$ cat config.mk
export PLATFORM = ihp-sg13g2
export DESIGN_NAME = hamming_cost_wta_flat
export DESIGN_NICKNAME = d
export VERILOG_FILES = /design/src/rtl/hamming_pkg.sv /design/src/rtl/hamming_cost_wta_if.sv /design/src/rtl/hamming_cost_wta_popcount_tree.sv /design/src/rtl/hamming_cost_wta.sv /design/src/flat_wrapper.sv
export SDC_FILE = /design/constraint.sdc
export NUM_CORES = 2
export LEC_CHECK = 0
export BUFFER_PORTS_ARGS = -buffer_cell sg13g2_buf_1
export CAP_MARGIN = 20
export CORE_UTILIZATION = 27
export DETAILED_ROUTE_END_ITERATION = 10
export PLACE_DENSITY = 0.45
export SYNTH_ARGS = -nofsm -noshare
export SYNTH_HDL_FRONTEND = slang
export SYNTH_HIERARCHICAL = 1
export SYNTH_SLANG_ARGS = --single-unit
$ cat constraint.sdc
create_clock -name clk -period 1.6 [get_ports clk]
set_input_delay 0.24 -clock clk [delete_from_list [all_inputs] [get_ports clk]]
set_output_delay 0.24 -clock clk [all_outputs]
set_load 0.01 [all_outputs]
$ cat src/rtl/hamming_pkg.sv
// Shared types and helpers for the Hamming-cost / winner-take-all engine.
//   cost_w    : bit width of a Hamming cost for a given descriptor width
//   nodes_at  : operand count at a given adder-tree level
//   pop_count : the pop-count LUT contents, one entry per LUT input pattern
package hamming_pkg;

  localparam int unsigned COORD_W_DEF = 16;

  typedef logic [COORD_W_DEF-1:0] coords_t;

  typedef enum logic {
    IDLE   = 1'b0,
    ACTIVE = 1'b1
  } wta_state_e;

  function automatic int unsigned cost_w(int unsigned blk);
    return $clog2(blk + 1);
  endfunction

  // Operands remaining after lvl pairwise reductions (odd ones pass through).
  function automatic int unsigned nodes_at(int unsigned n, int unsigned lvl);
    int unsigned r;
    r = n;
    for (int unsigned i = 0; i < lvl; i++) r = (r + 1) / 2;
    return r;
  endfunction

  // Number of set bits among the low n bits (n <= 32).
  function automatic int unsigned pop_count(logic [31:0] bits, int unsigned n);
    int unsigned cnt;
    cnt = 0;
    for (int unsigned i = 0; i < 32; i++) begin
      if (i < n) cnt = cnt + {31'b0, bits[i]};
    end
    return cnt;
  endfunction

endpackage

$ cat src/rtl/hamming_cost_wta_if.sv
// Candidate-stream and result bus of hamming_cost_wta.
//   master : drives candidate beats (in_*, left, right), observes results
//   slave  : the engine; consumes beats, drives cost_* / best_* / seq_err
interface hamming_cost_wta_if
  import hamming_pkg::*;
#(
  parameter int unsigned BLK_SIZE = 256,
  parameter int unsigned COORD_W  = 16,
  parameter int unsigned IDX_W    = 16,
  parameter int unsigned CNT_W    = 8
) ();

  localparam int unsigned COST_W = cost_w(BLK_SIZE);

  logic                in_valid;
  logic                in_first;
  logic                in_last;
  logic [BLK_SIZE-1:0] left;
  logic [BLK_SIZE-1:0] right;
  logic [COORD_W-1:0]  in_coords;
  logic [IDX_W-1:0]    in_index;

  logic                cost_valid;
  logic [COST_W-1:0]   cost;
  logic [IDX_W-1:0]    cost_index;
  logic                best_valid;
  logic [IDX_W-1:0]    best_index;
  logic [COST_W-1:0]   best_cost;
  logic [COST_W-1:0]   second_cost;
  logic [COORD_W-1:0]  best_coords;
  logic [CNT_W-1:0]    best_count;
  logic                seq_err;

  modport master (
    output in_valid, in_first, in_last, left, right, in_coords, in_index,
    input  cost_valid, cost, cost_index, best_valid, best_index, best_cost,
           second_cost, best_coords, best_count, seq_err
  );

  modport slave (
    input  in_valid, in_first, in_last, left, right, in_coords, in_index,
    output cost_valid, cost, cost_index, best_valid, best_index, best_cost,
           second_cost, best_coords, best_count, seq_err
  );

endinterface

$ cat src/rtl/hamming_cost_wta_popcount_tree.sv
// Registered pop-count: LUT stage followed by a pairwise adder tree with one
// register per level, plus a valid/sideband delay line of matching depth.
//   clk, reset : clock, synchronous active-high reset
//   in_valid   : in_bits / in_sb are valid this cycle
//   in_bits    : vector to count
//   in_sb      : sideband carried alongside the count
//   out_valid  : out_pop / out_sb valid (1 + tree-level cycles after in_valid)
//   out_pop    : number of set bits in in_bits
//   out_sb     : sideband matching out_pop
// Every pipeline register loads only when its input stage is valid, so the
// outputs hold their last value between valid beats.
module popcount_tree
  import hamming_pkg::*;
#(
  parameter int unsigned BLK_SIZE = 256,
  parameter int unsigned LUT_BITS = 4,
  parameter int unsigned SB_W     = 1
) (
  input  logic                        clk,
  input  logic                        reset,
  input  logic                        in_valid,
  input  logic [BLK_SIZE-1:0]         in_bits,
  input  logic [SB_W-1:0]             in_sb,
  output logic                        out_valid,
  output logic [cost_w(BLK_SIZE)-1:0] out_pop,
  output logic [SB_W-1:0]             out_sb
);

  localparam int unsigned NUM_LUTS  = BLK_SIZE / LUT_BITS;
  localparam int unsigned PW        = $clog2(LUT_BITS + 1);
  localparam int unsigned TREE_LVLS = $clog2(NUM_LUTS);
  localparam int unsigned DEPTH     = 1 + TREE_LVLS;
  localparam int unsigned COST_W    = cost_w(BLK_SIZE);
  localparam int unsigned ROOT_W    = PW + TREE_LVLS;

  logic [DEPTH-1:0] vld_d, vld_q;
  logic [SB_W-1:0]  sb_d [DEPTH];
  logic [SB_W-1:0]  sb_q [DEPTH];
  logic [PW-1:0]    lut_d [NUM_LUTS];
  logic [PW-1:0]    lut_q [NUM_LUTS];
  logic [ROOT_W-1:0] root;

  // Valid and sideband delay line; stage s mirrors the data register at level s.
  always_comb begin
    vld_d[0] = in_valid;
    sb_d[0]  = in_valid ? in_sb : sb_q[0];
    for (int unsigned s = 1; s < DEPTH; s++) begin
      vld_d[s] = vld_q[s-1];
      sb_d[s]  = vld_q[s-1] ? sb_q[s-1] : sb_q[s];
    end
  end

  // LUT stage: one pop-count per LUT_BITS slice.
  always_comb begin
    for (int unsigned i = 0; i < NUM_LUTS; i++) begin
      lut_d[i] = in_valid
               ? PW'(pop_count(32'(in_bits[i*LUT_BITS +: LUT_BITS]), LUT_BITS))
               : lut_q[i];
    end
  end

  always_ff @(posedge clk) begin
    if (reset) begin
      vld_q <= '0;
      for (int unsigned s = 0; s < DEPTH; s++) sb_q[s] <= '0;
      for (int unsigned i = 0; i < NUM_LUTS; i++) lut_q[i] <= '0;
    end else begin
      vld_q <= vld_d;
      for (int unsigned s = 0; s < DEPTH; s++) sb_q[s] <= sb_d[s];
      for (int unsigned i = 0; i < NUM_LUTS; i++) lut_q[i] <= lut_d[i];
    end
  end

  // Adder tree: level k holds sums one bit wider than level k-1.
  for (genvar k = 1; k <= TREE_LVLS; k++) begin : g_lvl
    localparam int unsigned N_IN  = nodes_at(NUM_LUTS, k - 1);
    localparam int unsigned N_OUT = nodes_at(NUM_LUTS, k);
    localparam int unsigned W     = PW + k;

    logic [W-2:0] src   [N_IN];
    logic [W-1:0] sum_d [N_OUT];
    logic [W-1:0] sum_q [N_OUT];

    if (k == 1) begin : g_src_lut
      assign src = lut_q;
    end else begin : g_src_lvl
      assign src = g_lvl[k-1].sum_q;
    end

    for (genvar j = 0; j < N_OUT; j++) begin : g_node
      if (2 * j + 1 < N_IN) begin : g_pair
        assign sum_d[j] = vld_q[k-1] ? (W'(src[2*j]) + W'(src[2*j+1])) : sum_q[j];
      end else begin : g_pass
        assign sum_d[j] = vld_q[k-1] ? W'(src[2*j]) : sum_q[j];
      end
    end

    always_ff @(posedge clk) begin
      if (reset) begin
        for (int unsigned j = 0; j < N_OUT; j++) sum_q[j] <= '0;
      end else begin
        for (int unsigned j = 0; j < N_OUT; j++) sum_q[j] <= sum_d[j];
      end
    end
  end

  if (TREE_LVLS == 0) begin : g_root_lut
    assign root = lut_q[0];
  end else begin : g_root_tree
    assign root = g_lvl[TREE_LVLS].sum_q[0];
  end

  // The root can never exceed BLK_SIZE, so the truncation is lossless.
  assign out_pop   = COST_W'(root);
  assign out_valid = vld_q[DEPTH-1];
  assign out_sb    = sb_q[DEPTH-1];

endmodule

$ cat src/rtl/hamming_cost_wta.sv
// Hamming-cost engine with a streaming winner-take-all stage for census
// stereo matching. Per candidate beat it emits the pipelined Hamming cost;
// per framed group it reports the lowest-cost index, its cost, the runner-up
// cost, the group coordinates and the candidate count.
//   clk, reset : clock, synchronous active-high reset
//   bus        : candidate stream in (in_*, left, right) and results out
//                (cost_*, best_*, seq_err); see hamming_cost_wta_if
module hamming_cost_wta
  import hamming_pkg::*;
#(
  parameter int unsigned BLK_SIZE = 256,
  parameter int unsigned LUT_BITS = 4,
  parameter int unsigned COORD_W  = 16,
  parameter int unsigned IDX_W    = 16,
  parameter int unsigned CNT_W    = 8
) (
  input  logic              clk,
  input  logic              reset,
  hamming_cost_wta_if.slave bus
);

  localparam int unsigned COST_W = cost_w(BLK_SIZE);
  localparam int unsigned SB_W   = 2 + IDX_W + COORD_W;
  localparam logic [CNT_W-1:0] CNT_MAX = '1;

  // XOR stage
  logic [BLK_SIZE-1:0] x_d, x_q;
  logic                xv_d, xv_q;
  logic [SB_W-1:0]     xsb_d, xsb_q;

  // Pop-count tree output
  logic                t_valid;
  logic [COST_W-1:0]   t_cost;
  logic [SB_W-1:0]     t_sb;
  logic                t_first, t_last;
  logic [IDX_W-1:0]    t_index;
  logic [COORD_W-1:0]  t_coords;

  // Running group state
  wta_state_e          state_d, state_q;
  logic [IDX_W-1:0]    run_idx_d, run_idx_q;
  logic [COST_W-1:0]   run_best_d, run_best_q;
  logic [COST_W-1:0]   run_second_d, run_second_q;
  logic [CNT_W-1:0]    run_cnt_d, run_cnt_q;
  logic [COORD_W-1:0]  run_coords_d, run_coords_q;

  // Result registers
  logic                best_valid_d, best_valid_q;
  logic [IDX_W-1:0]    best_index_d, best_index_q;
  logic [COST_W-1:0]   best_cost_d, best_cost_q;
  logic [COST_W-1:0]   second_cost_d, second_cost_q;
  logic [COORD_W-1:0]  best_coords_d, best_coords_q;
  logic [CNT_W-1:0]    best_count_d, best_count_q;
  logic                seq_err_d, seq_err_q;

  // Stage X: difference bits plus sideband, loaded only on valid beats.
  always_comb begin
    xv_d  = bus.in_valid;
    x_d   = bus.in_valid ? (bus.left ^ bus.right) : x_q;
    xsb_d = bus.in_valid ? {bus.in_first, bus.in_last, bus.in_index, bus.in_coords}
                         : xsb_q;
  end

  always_ff @(posedge clk) begin
    if (reset) begin
      xv_q  <= 1'b0;
      x_q   <= '0;
      xsb_q <= '0;
    end else begin
      xv_q  <= xv_d;
      x_q   <= x_d;
      xsb_q <= xsb_d;
    end
  end

  popcount_tree #(
    .BLK_SIZE (BLK_SIZE),
    .LUT_BITS (LUT_BITS),
    .SB_W     (SB_W)
  ) u_tree (
    .clk       (clk),
    .reset     (reset),
    .in_valid  (xv_q),
    .in_bits   (x_q),
    .in_sb     (xsb_q),
    .out_valid (t_valid),
    .out_pop   (t_cost),
    .out_sb    (t_sb)
  );

  assign t_first  = t_sb[SB_W-1];
  assign t_last   = t_sb[SB_W-2];
  assign t_index  = t_sb[COORD_W +: IDX_W];
  assign t_coords = t_sb[COORD_W-1:0];

  // WTA next state. A first beat always opens a fresh group (abandoning any
  // open one); strict '<' keeps the earlier candidate on ties.
  always_comb begin
    state_d       = state_q;
    run_idx_d     = run_idx_q;
    run_best_d    = run_best_q;
    run_second_d  = run_second_q;
    run_cnt_d     = run_cnt_q;
    run_coords_d  = run_coords_q;
    best_valid_d  = 1'b0;
    best_index_d  = best_index_q;
    best_cost_d   = best_cost_q;
    second_cost_d = second_cost_q;
    best_coords_d = best_coords_q;
    best_count_d  = best_count_q;
    seq_err_d     = 1'b0;

    if (t_valid) begin
      if (t_first) begin
        seq_err_d    = (state_q == ACTIVE);
        state_d      = ACTIVE;
        run_idx_d    = t_index;
        run_best_d   = t_cost;
        run_second_d = '1;
        run_cnt_d    = CNT_W'(1);
        run_coords_d = t_coords;
      end else if (state_q == IDLE) begin
        seq_err_d = 1'b1;
      end else begin
        if (t_cost < run_best_q) begin
          run_second_d = run_best_q;
          run_best_d   = t_cost;
          run_idx_d    = t_index;
        end else if (t_cost < run_second_q) begin
          run_second_d = t_cost;
        end
        if (run_cnt_q != CNT_MAX) run_cnt_d = run_cnt_q + CNT_W'(1);
      end

      if (t_last && (t_first || (state_q == ACTIVE))) begin
        state_d       = IDLE;
        best_valid_d  = 1'b1;
        best_index_d  = run_idx_d;
        best_cost_d   = run_best_d;
        second_cost_d = run_second_d;
        best_coords_d = run_coords_d;
        best_count_d  = run_cnt_d;
      end
    end
  end

  always_ff @(posedge clk) begin
    if (reset) begin
      state_q       <= IDLE;
      run_idx_q     <= '0;
      run_best_q    <= '0;
      run_second_q  <= '0;
      run_cnt_q     <= '0;
      run_coords_q  <= '0;
      best_valid_q  <= 1'b0;
      best_index_q  <= '0;
      best_cost_q   <= '0;
      second_cost_q <= '0;
      best_coords_q <= '0;
      best_count_q  <= '0;
      seq_err_q     <= 1'b0;
    end else begin
      state_q       <= state_d;
      run_idx_q     <= run_idx_d;
      run_best_q    <= run_best_d;
      run_second_q  <= run_second_d;
      run_cnt_q     <= run_cnt_d;
      run_coords_q  <= run_coords_d;
      best_valid_q  <= best_valid_d;
      best_index_q  <= best_index_d;
      best_cost_q   <= best_cost_d;
      second_cost_q <= second_cost_d;
      best_coords_q <= best_coords_d;
      best_count_q  <= best_count_d;
      seq_err_q     <= seq_err_d;
    end
  end

  assign bus.cost_valid  = t_valid;
  assign bus.cost        = t_cost;
  assign bus.cost_index  = t_index;
  assign bus.best_valid  = best_valid_q;
  assign bus.best_index  = best_index_q;
  assign bus.best_cost   = best_cost_q;
  assign bus.second_cost = second_cost_q;
  assign bus.best_coords = best_coords_q;
  assign bus.best_count  = best_count_q;
  assign bus.seq_err     = seq_err_q;

endmodule

$ cat src/flat_wrapper.sv
// flat-port wrapper written by rule: the top's interface ports become plain ports
module hamming_cost_wta_flat import hamming_pkg::*;
#(
  parameter int unsigned BLK_SIZE = 256,
  parameter int unsigned LUT_BITS = 4,
  parameter int unsigned COORD_W  = 16,
  parameter int unsigned IDX_W    = 16,
  parameter int unsigned CNT_W    = 8
)
  (clk, reset, bus_in_valid, bus_in_first, bus_in_last, bus_left, bus_right, bus_in_coords, bus_in_index, bus_cost_valid, bus_cost, bus_cost_index, bus_best_valid, bus_best_index, bus_best_cost, bus_second_cost, bus_best_coords, bus_best_count, bus_seq_err);
  hamming_cost_wta_if #(.BLK_SIZE(BLK_SIZE), .COORD_W(COORD_W), .IDX_W(IDX_W), .CNT_W(CNT_W)) bus_i ();
  input  logic clk;
  input  logic reset;
  input wire logic [$bits(bus_i.in_valid)-1:0] bus_in_valid;
  input wire logic [$bits(bus_i.in_first)-1:0] bus_in_first;
  input wire logic [$bits(bus_i.in_last)-1:0] bus_in_last;
  input wire logic [$bits(bus_i.left)-1:0] bus_left;
  input wire logic [$bits(bus_i.right)-1:0] bus_right;
  input wire logic [$bits(bus_i.in_coords)-1:0] bus_in_coords;
  input wire logic [$bits(bus_i.in_index)-1:0] bus_in_index;
  output wire logic [$bits(bus_i.cost_valid)-1:0] bus_cost_valid;
  output wire logic [$bits(bus_i.cost)-1:0] bus_cost;
  output wire logic [$bits(bus_i.cost_index)-1:0] bus_cost_index;
  output wire logic [$bits(bus_i.best_valid)-1:0] bus_best_valid;
  output wire logic [$bits(bus_i.best_index)-1:0] bus_best_index;
  output wire logic [$bits(bus_i.best_cost)-1:0] bus_best_cost;
  output wire logic [$bits(bus_i.second_cost)-1:0] bus_second_cost;
  output wire logic [$bits(bus_i.best_coords)-1:0] bus_best_coords;
  output wire logic [$bits(bus_i.best_count)-1:0] bus_best_count;
  output wire logic [$bits(bus_i.seq_err)-1:0] bus_seq_err;
  assign bus_i.in_valid = bus_in_valid;
  assign bus_i.in_first = bus_in_first;
  assign bus_i.in_last = bus_in_last;
  assign bus_i.left = bus_left;
  assign bus_i.right = bus_right;
  assign bus_i.in_coords = bus_in_coords;
  assign bus_i.in_index = bus_in_index;
  assign bus_cost_valid = bus_i.cost_valid;
  assign bus_cost = bus_i.cost;
  assign bus_cost_index = bus_i.cost_index;
  assign bus_best_valid = bus_i.best_valid;
  assign bus_best_index = bus_i.best_index;
  assign bus_best_cost = bus_i.best_cost;
  assign bus_second_cost = bus_i.second_cost;
  assign bus_best_coords = bus_i.best_coords;
  assign bus_best_count = bus_i.best_count;
  assign bus_seq_err = bus_i.seq_err;
  hamming_cost_wta #(.BLK_SIZE(BLK_SIZE), .LUT_BITS(LUT_BITS), .COORD_W(COORD_W), .IDX_W(IDX_W), .CNT_W(CNT_W)) u_core (.clk(clk), .reset(reset), .bus(bus_i));
endmodule
Yosys cells after proc, flatten, opt, wreduce, memory -nomap -nowiden
Memories as Yosys holds them, arrays and structs flattened.
Cells that the tools add are included.
{"block": "word_totals", "input_bits": 549, "wordCells": 459, "reg_bits": 909, "ramBits": 247, "out_inout_bits": 86, "n_memories": 2}
{"name": "u_core.u_tree.sb_q", "depth": 7, "width": 34, "read_ports": 7, "rd_ports_with_merged_regs": 0, "write_ports": 7, "line": "hamming_cost_wta_popcount_tree.sv:38", "source": "logic [SB_W-1:0] sb_q [DEPTH];"}
{"name": "u_core.u_tree.g_lvl[6].sum_q", "depth": 1, "width": 9, "read_ports": 1, "rd_ports_with_merged_regs": 0, "write_ports": 1, "line": "hamming_cost_wta_popcount_tree.sv:82", "source": "logic [W-1:0] sum_q [N_OUT];"}
{"block": "op_classes", "muxes": 39, "n_lt_le_gt_ge": 2, "n_eq_ne": 1, "bitwise_logic": 9, "addsub": 256, "n_reduce_logical": 7}
{"operator": "two-way mux 34 bit", "count": 14}
{"operator": "bitwise XOR 256 bit", "count": 1}
{"operator": "adder 2 x 1 -> 3 bit", "count": 64}
{"operator": "adder 3 x 1 -> 3 bit", "count": 64}
{"operator": "adder 1 x 1 -> 2 bit", "count": 64}
{"operator": "adder 3 x 3 -> 4 bit", "count": 32}
{"operator": "two-way mux 9 bit", "count": 9}
{"operator": "adder 4 x 4 -> 5 bit", "count": 16}
{"operator": "two-way mux 16 bit", "count": 4}
{"operator": "adder 5 x 5 -> 6 bit", "count": 8}
{"operator": "adder 6 x 6 -> 7 bit", "count": 4}
{"operator": "two-way mux 8 bit", "count": 3}
{"operator": "less-than comparator 9 bit", "count": 2}
{"operator": "adder 7 x 7 -> 8 bit", "count": 2}
{"operator": "adder 8 x 8 -> 9 bit", "count": 1}
{"operator": "two-way mux 1 bit", "count": 9}
{"operator": "OR reduction 9 bit", "count": 1}
{"operator": "adder 8 x 1 -> 8 bit (second input constant)", "count": 1}
{"operator": "!= test 8 bit (second input constant)", "count": 1}
{"operator": "OR 1 bit", "count": 7}
{"operator": "AND reduction 2 bit", "count": 2}
{"operator": "nonzero test 2 bit", "count": 1}
{"operator": "OR reduction 2 bit", "count": 1}
{"operator": "logical AND 1 bit", "count": 1}
{"operator": "other kinds (2)", "count": 2}

Longest topological paths before layout
An unclocked memory read counts as a cell.
{"block": "logic_depth", "depth_word": 6, "ltp_mapped": 12, "mapped_depth_nobuf": 7}

Modules after synthesis
Netlist, hierarchy kept.
{"mod": "popcount_tree", "cells_each": 5468, "n_inst": 1, "area_per_inst_um2": 79852.9}
{"mod": "hamming_cost_wta", "cells_each": 2305, "n_inst": 1, "area_per_inst_um2": 38182.1}

Least setup slack after synthesis
Ideal clock, no wire load.
{"block": "synth_path", "path_type": "reg2reg", "from": "mem u_core/u_tree/g_lvl[6].sum_q[0][7] (netlist bit)", "to": "reg u_core.run_best_q[6]", "arrival_time_ns": 1.266, "setup_time_ns": 0.128, "n_path_buf": 4, "slack_ns": 0.206, "path_stages_with_launch": 12, "t_required_ns": 1.472, "path_cell_list": "dfrbpq_1 > buf_8 > inv_2 > a22oi_1 > nand4_1 > a221oi_1 > buf_4 > nand2b_2 > buf_8 > buf_16 > nand2_2 > a21oi_2"}
{"block": "synth_via", "elab_chain_cells": 5}
{"item": "start, declared", "line": "hamming_cost_wta_popcount_tree.sv:82"}
{"item": "memory (1 x 9 bit)"}
{"item": "less-than comparator 9 bit", "line": "hamming_cost_wta.sv:125", "source": "if (t_cost < run_best_q) begin"}
{"item": "two-way mux 9 bit", "line": "hamming_cost_wta.sv:125"}
{"item": "two-way mux 9 bit", "line": "hamming_cost_wta.sv:122", "source": "end else if (state_q == IDLE) begin"}
{"item": "two-way mux 9 bit", "line": "hamming_cost_wta.sv:114", "source": "if (t_first) begin"}
{"item": "end signal, assigned", "line": "hamming_cost_wta.sv:165", "source": "run_best_q <= run_best_d;"}
{"item": "end, declared", "line": "hamming_cost_wta.sv:42", "source": "logic [COST_W-1:0] run_best_d, run_best_q;"}
Every way passes these cells.
A chain may end at the register's enable or synchronous reset.

Final worst setup path
{"block": "layout_path", "from": "mem u_core/u_tree/g_lvl[6].sum_q[0][7] (netlist bit)", "to": "reg u_core.second_cost_q[2] (netlist: u_core/bus.second_cost[2])"}
{"block": "layout_via", "elab_chain_cells": 6, "word_cells_on_any_way": 7, "cone_classes": "2 x order compare; 4 x mux; 1 x memory"}
{"item": "memory (1 x 9 bit) (*)"}
{"item": "less-than comparator 9 bit", "line": "hamming_cost_wta.sv:129", "source": "end else if (t_cost < run_second_q) begin"}
{"item": "two-way mux 9 bit", "line": "hamming_cost_wta.sv:129"}
{"item": "two-way mux 9 bit (*)", "line": "hamming_cost_wta.sv:125"}
{"item": "two-way mux 9 bit (*)", "line": "hamming_cost_wta.sv:122"}
{"item": "two-way mux 9 bit (*)", "line": "hamming_cost_wta.sv:114"}
{"item": "end signal, assigned", "line": "hamming_cost_wta.sv:172", "source": "second_cost_q <= second_cost_d;"}
{"item": "end, declared", "line": "hamming_cost_wta.sv:51", "source": "logic [COST_W-1:0] second_cost_d, second_cost_q;"}
Every way passes the cells marked *; elsewhere a longest branch is shown, timed or not.

==> metrics <==
post-synthesis cell count=7,773; Max VDD drop=14.0 mV; worst slack at placement=-0.0432 ns; drt via density=5.17; largest family of logic cells by synthesized area=simple AND/OR/NAND/NOR gates; cells along the critical path=buf_1 > nand2b_1 > nand4_1 > nor3_1 > a221oi_1 > buf_2 > buf_1 > o21ai_1 > nor3_2 > a221oi_1; FF-to-FF path depth=10; failing checks=max-fanout violations; Core Area=434,000 sq um; max-fanout violation count=1; Crit. End Element=register; share of cells above drive strength 1=0.0438; required time of the critical path=1.90 ns; fin nets=10,500; Setup WS post-layout=0.0725 ns; Cells after DPL=9,213; largest net degree at the start of global routing=17; routability cong.=0.525; num ports=635; Slew Viols, Final=0; final setup violating endpoints=0; leading area contributor after synthesis=dfrbpq_1; Area Growth Syn to Fin=24.2%; Critical R2R Launch=u_core/u_tree/g_lvl[6].sum_q[0][7]$_SDFFE_PP0P_; Hold EP=u_core/x_q[200]$_SDFFE_PP0P_; vias in the first global route=54,600; DRC errors left=0; fin crit period=1.53 ns; post-synth cell types=37; Synth area leaders=dfrbpq_1 (48%), xnor2_1 (8.3%), a21oi_1 (6.9%); Warnings, synthesis=5; hold path depth=5; xor/xnor cell area share of the yosys netlist=0.105; RSZ-0062 raised after global routing=true; max_cap viols=0; synthesized cell area=118,000 sq um; WL Metal2=126,000 um; capture point of the worst reg-to-reg path=u_core/bus.second_cost[2]$_SDFFE_PP0P_; H-tree depth=5; CP Max Fanout=6; CTS Buffer Depth=4; tap cell count=0; hold path startpoint=bus_right[200]; grt ovf=0; simple-gate share of the synthesized area=0.200; Hold WS=0.173 ns; CP max stage delay=about 0.20 ns; initial core utilization=0.272; most common library cell in the layout ignoring fill and taps=buf_1; most frequent cells in the layout=buf_1 (1,228), tiehi (1,156), dfrbpq_1 (1,149); fin cells=9,953; Metal4 WL=about 1600 um; sequential element share of the synthesized area=0.480; Hold Path Class=in -> reg; Die Ht=696 um; Leak Pwr=about 19 uW; Hold Fails Final Rpt=0; IO buf count=634; clk root buf=buf_16; FP Rows=174; Slew headroom=0.850; crit path kind=reg -> reg; post-synthesis mux area share=0.00878; Metal3 Wirelength=104,000 um; ANT cells=0; FF+latch count, synth=1,156; r2r setup slk=between 0.07 and 0.08 ns; fmax=between 600 and 700 MHz; CTS Sinks=~1,200; crit path DAT=1.82 ns; CP Launch Type=register; Util after Layout=0.337; via count=51,500; final worst path period share=0.955; Avg WL per Cell=roughly 23 um; top cell type's share of synthesized area=0.480; Die W=696 um; Reg clk slew, reported paths=0.02 ns; first-pass GRT wire length=362,000 um; ANT nets after route=0; pwr dens=just over 500 nW/um^2; GR Util All Layers=0.0606; skew final=0.0377 ns; CTS tree=built; Routed WL=~230,000 um; Slowest cell on crit path=dfrbpq_2; status=finished, violations left; DIE AREA=~480,000 sq um; synthesized area per cell=15.2 sq um; Worst Max-Slew Pin Slew=0.376 ns; filler instances=between 20,000 and 30,000; Skew-Pair Late Insertion Delay=between 0.4 and 0.5 ns; post-synthesis compound-gate area fraction=0.125; Pwr Total=74,700 uW; 1st-iter DRT viols=1,868; post-DP HPWL=between 150,000 and 200,000 um; Pre-Repair DR Iteration Count=5; CTS Buf Count=194; initial antenna violation count=1
[through the flow]
step,cell area (sq um),TNS [ns]
floorplan,126000,0
global placement,128000,-0.462
detailed placement,128000,-0.472
CTS,146000,0
global route,147000,-0.0311
finish,147000,0
[worst max-delay path by stage]
stage / cells after the start / start / slack [ns] / endpoint
final: 10 / u_core/u_tree/g_lvl[6].sum_q[0][7]$_SDFFE_PP0P_ / 0.07 / u_core/bus.second_cost[2]$_SDFFE_PP0P_
after global routing: 10 / u_core/u_tree/g_lvl[6].sum_q[0][7]$_SDFFE_PP0P_ / -0.01 / u_core/bus.second_cost[2]$_SDFFE_PP0P_
after CTS: 10 / u_core/u_tree/g_lvl[6].sum_q[0][5]$_SDFFE_PP0P_ / 0.0002 / u_core/bus.best_index[7]$_SDFFE_PP0P_
after detailed placement: 10 / u_core/u_tree/g_lvl[6].sum_q[0][5]$_SDFFE_PP0P_ / -0.04 / u_core/bus.best_index[7]$_SDFFE_PP0P_
after global placement: 10 / u_core/u_tree/g_lvl[6].sum_q[0][5]$_SDFFE_PP0P_ / -0.05 / u_core/bus.best_index[8]$_SDFFE_PP0P_
after floorplan: 11 / u_core/u_tree/g_lvl[6].sum_q[0][7]$_SDFFE_PP0P_ / 0.21 / u_core/run_best_q[6]$_SDFFE_PP0P_
[synth_stat cells, drive strengths merged]
| library cell | count |
|---|---|
| and4 | 1 |
| tiehi | 2 |
| buf | 1081 |
| nor2b | 172 |
| nor2 | 1059 |
| nor3 | 136 |
| and3 | 60 |
| nor4 | 5 |
| a21oi | 916 |
| a221oi | 37 |
| nand4 | 140 |
| or2 | 12 |
| dfrbpq | 1156 |
| inv | 105 |
| o21ai | 567 |
| or3 | 14 |
| xor2 | 185 |
| nand2 | 1027 |
| a21o | 30 |
| nand3 | 44 |
| xnor2 | 672 |
| nand2b | 228 |
| a22oi | 22 |
| and2 | 45 |
| mux2 | 57 |
[state kept, by name, summed over array words and instances (netlist names), 9 cells and up]
register	cells
u_core/bus.best_coords	16
u_core/bus.best_cost	9
u_core/bus.best_index	16
u_core/bus.second_cost	9
u_core/run_best_q	9
u_core/run_coords_q	16
u_core/run_idx_q	16
u_core/run_second_q	9
u_core/u_tree/g_lvl.src	192
u_core/u_tree/g_lvl.sum_q	309
u_core/u_tree/sb_q	238
u_core/x_q	256
u_core/xsb_q	34
[cell type report]
class,instances,area (sq um),area share
Timing Repair Buffer,1896,19600,0.134
Multi-Input combinational cell,5429,51800,0.354
Clock inverter,1,5.44,0.0000371
Inverter,105,581,0.00396
Clock buffer,210,9500,0.0648
Tie cell,1156,8390,0.0572
Sequential cell,1156,56600,0.386
[report_power, final]
group          switching (uW)  internal, uW
registers                 687         40200
clock network            9640         19000
logic                    2350          2720
total                   12700         62000
[cell families after synthesis]
family | after synthesis
and+or+nand+nor | 2943
AOI/OAI and AO/OA | 1572
buffers and inverters | 1186
DFF | 1156
xor gates and xnor gates | 857
muxes | 57
other | 2
[layer usage]
| metal | track usage | part of all wire |
|---|---|---|
| Metal2 | 0.143 | 0.54 |
| Metal3 | 0.102 | 0.45 |
| Metal4 | 0.0000672 | 0.0067 |
| Metal5 | 0 | 0 |
[what timing repair did]
| action | in CTS | in global routing |
|---|---|---|
| setup endpoints to repair | 11 | 51 |
| hold buffers | 516 | 0 |
| endpoints found under the hold margin | 275 | 0 |
| pin swaps | 1 | 10 |
| gates resized for setup | 1 | 19 |
| setup buffers | 1 | 12 |
[critical path: cells and delay by family (launching register included)]
| kind | cells | cell delay [ns] |
|---|---|---|
| flip-flops | 1 | 0.20 |
| AND/OR/NAND/NOR | 4 | 0.49 |
| AO/OA/AOI/OAI | 3 | 0.33 |
| buffers and inverters | 3 | 0.34 |
(Power assumes the default switching activity.)
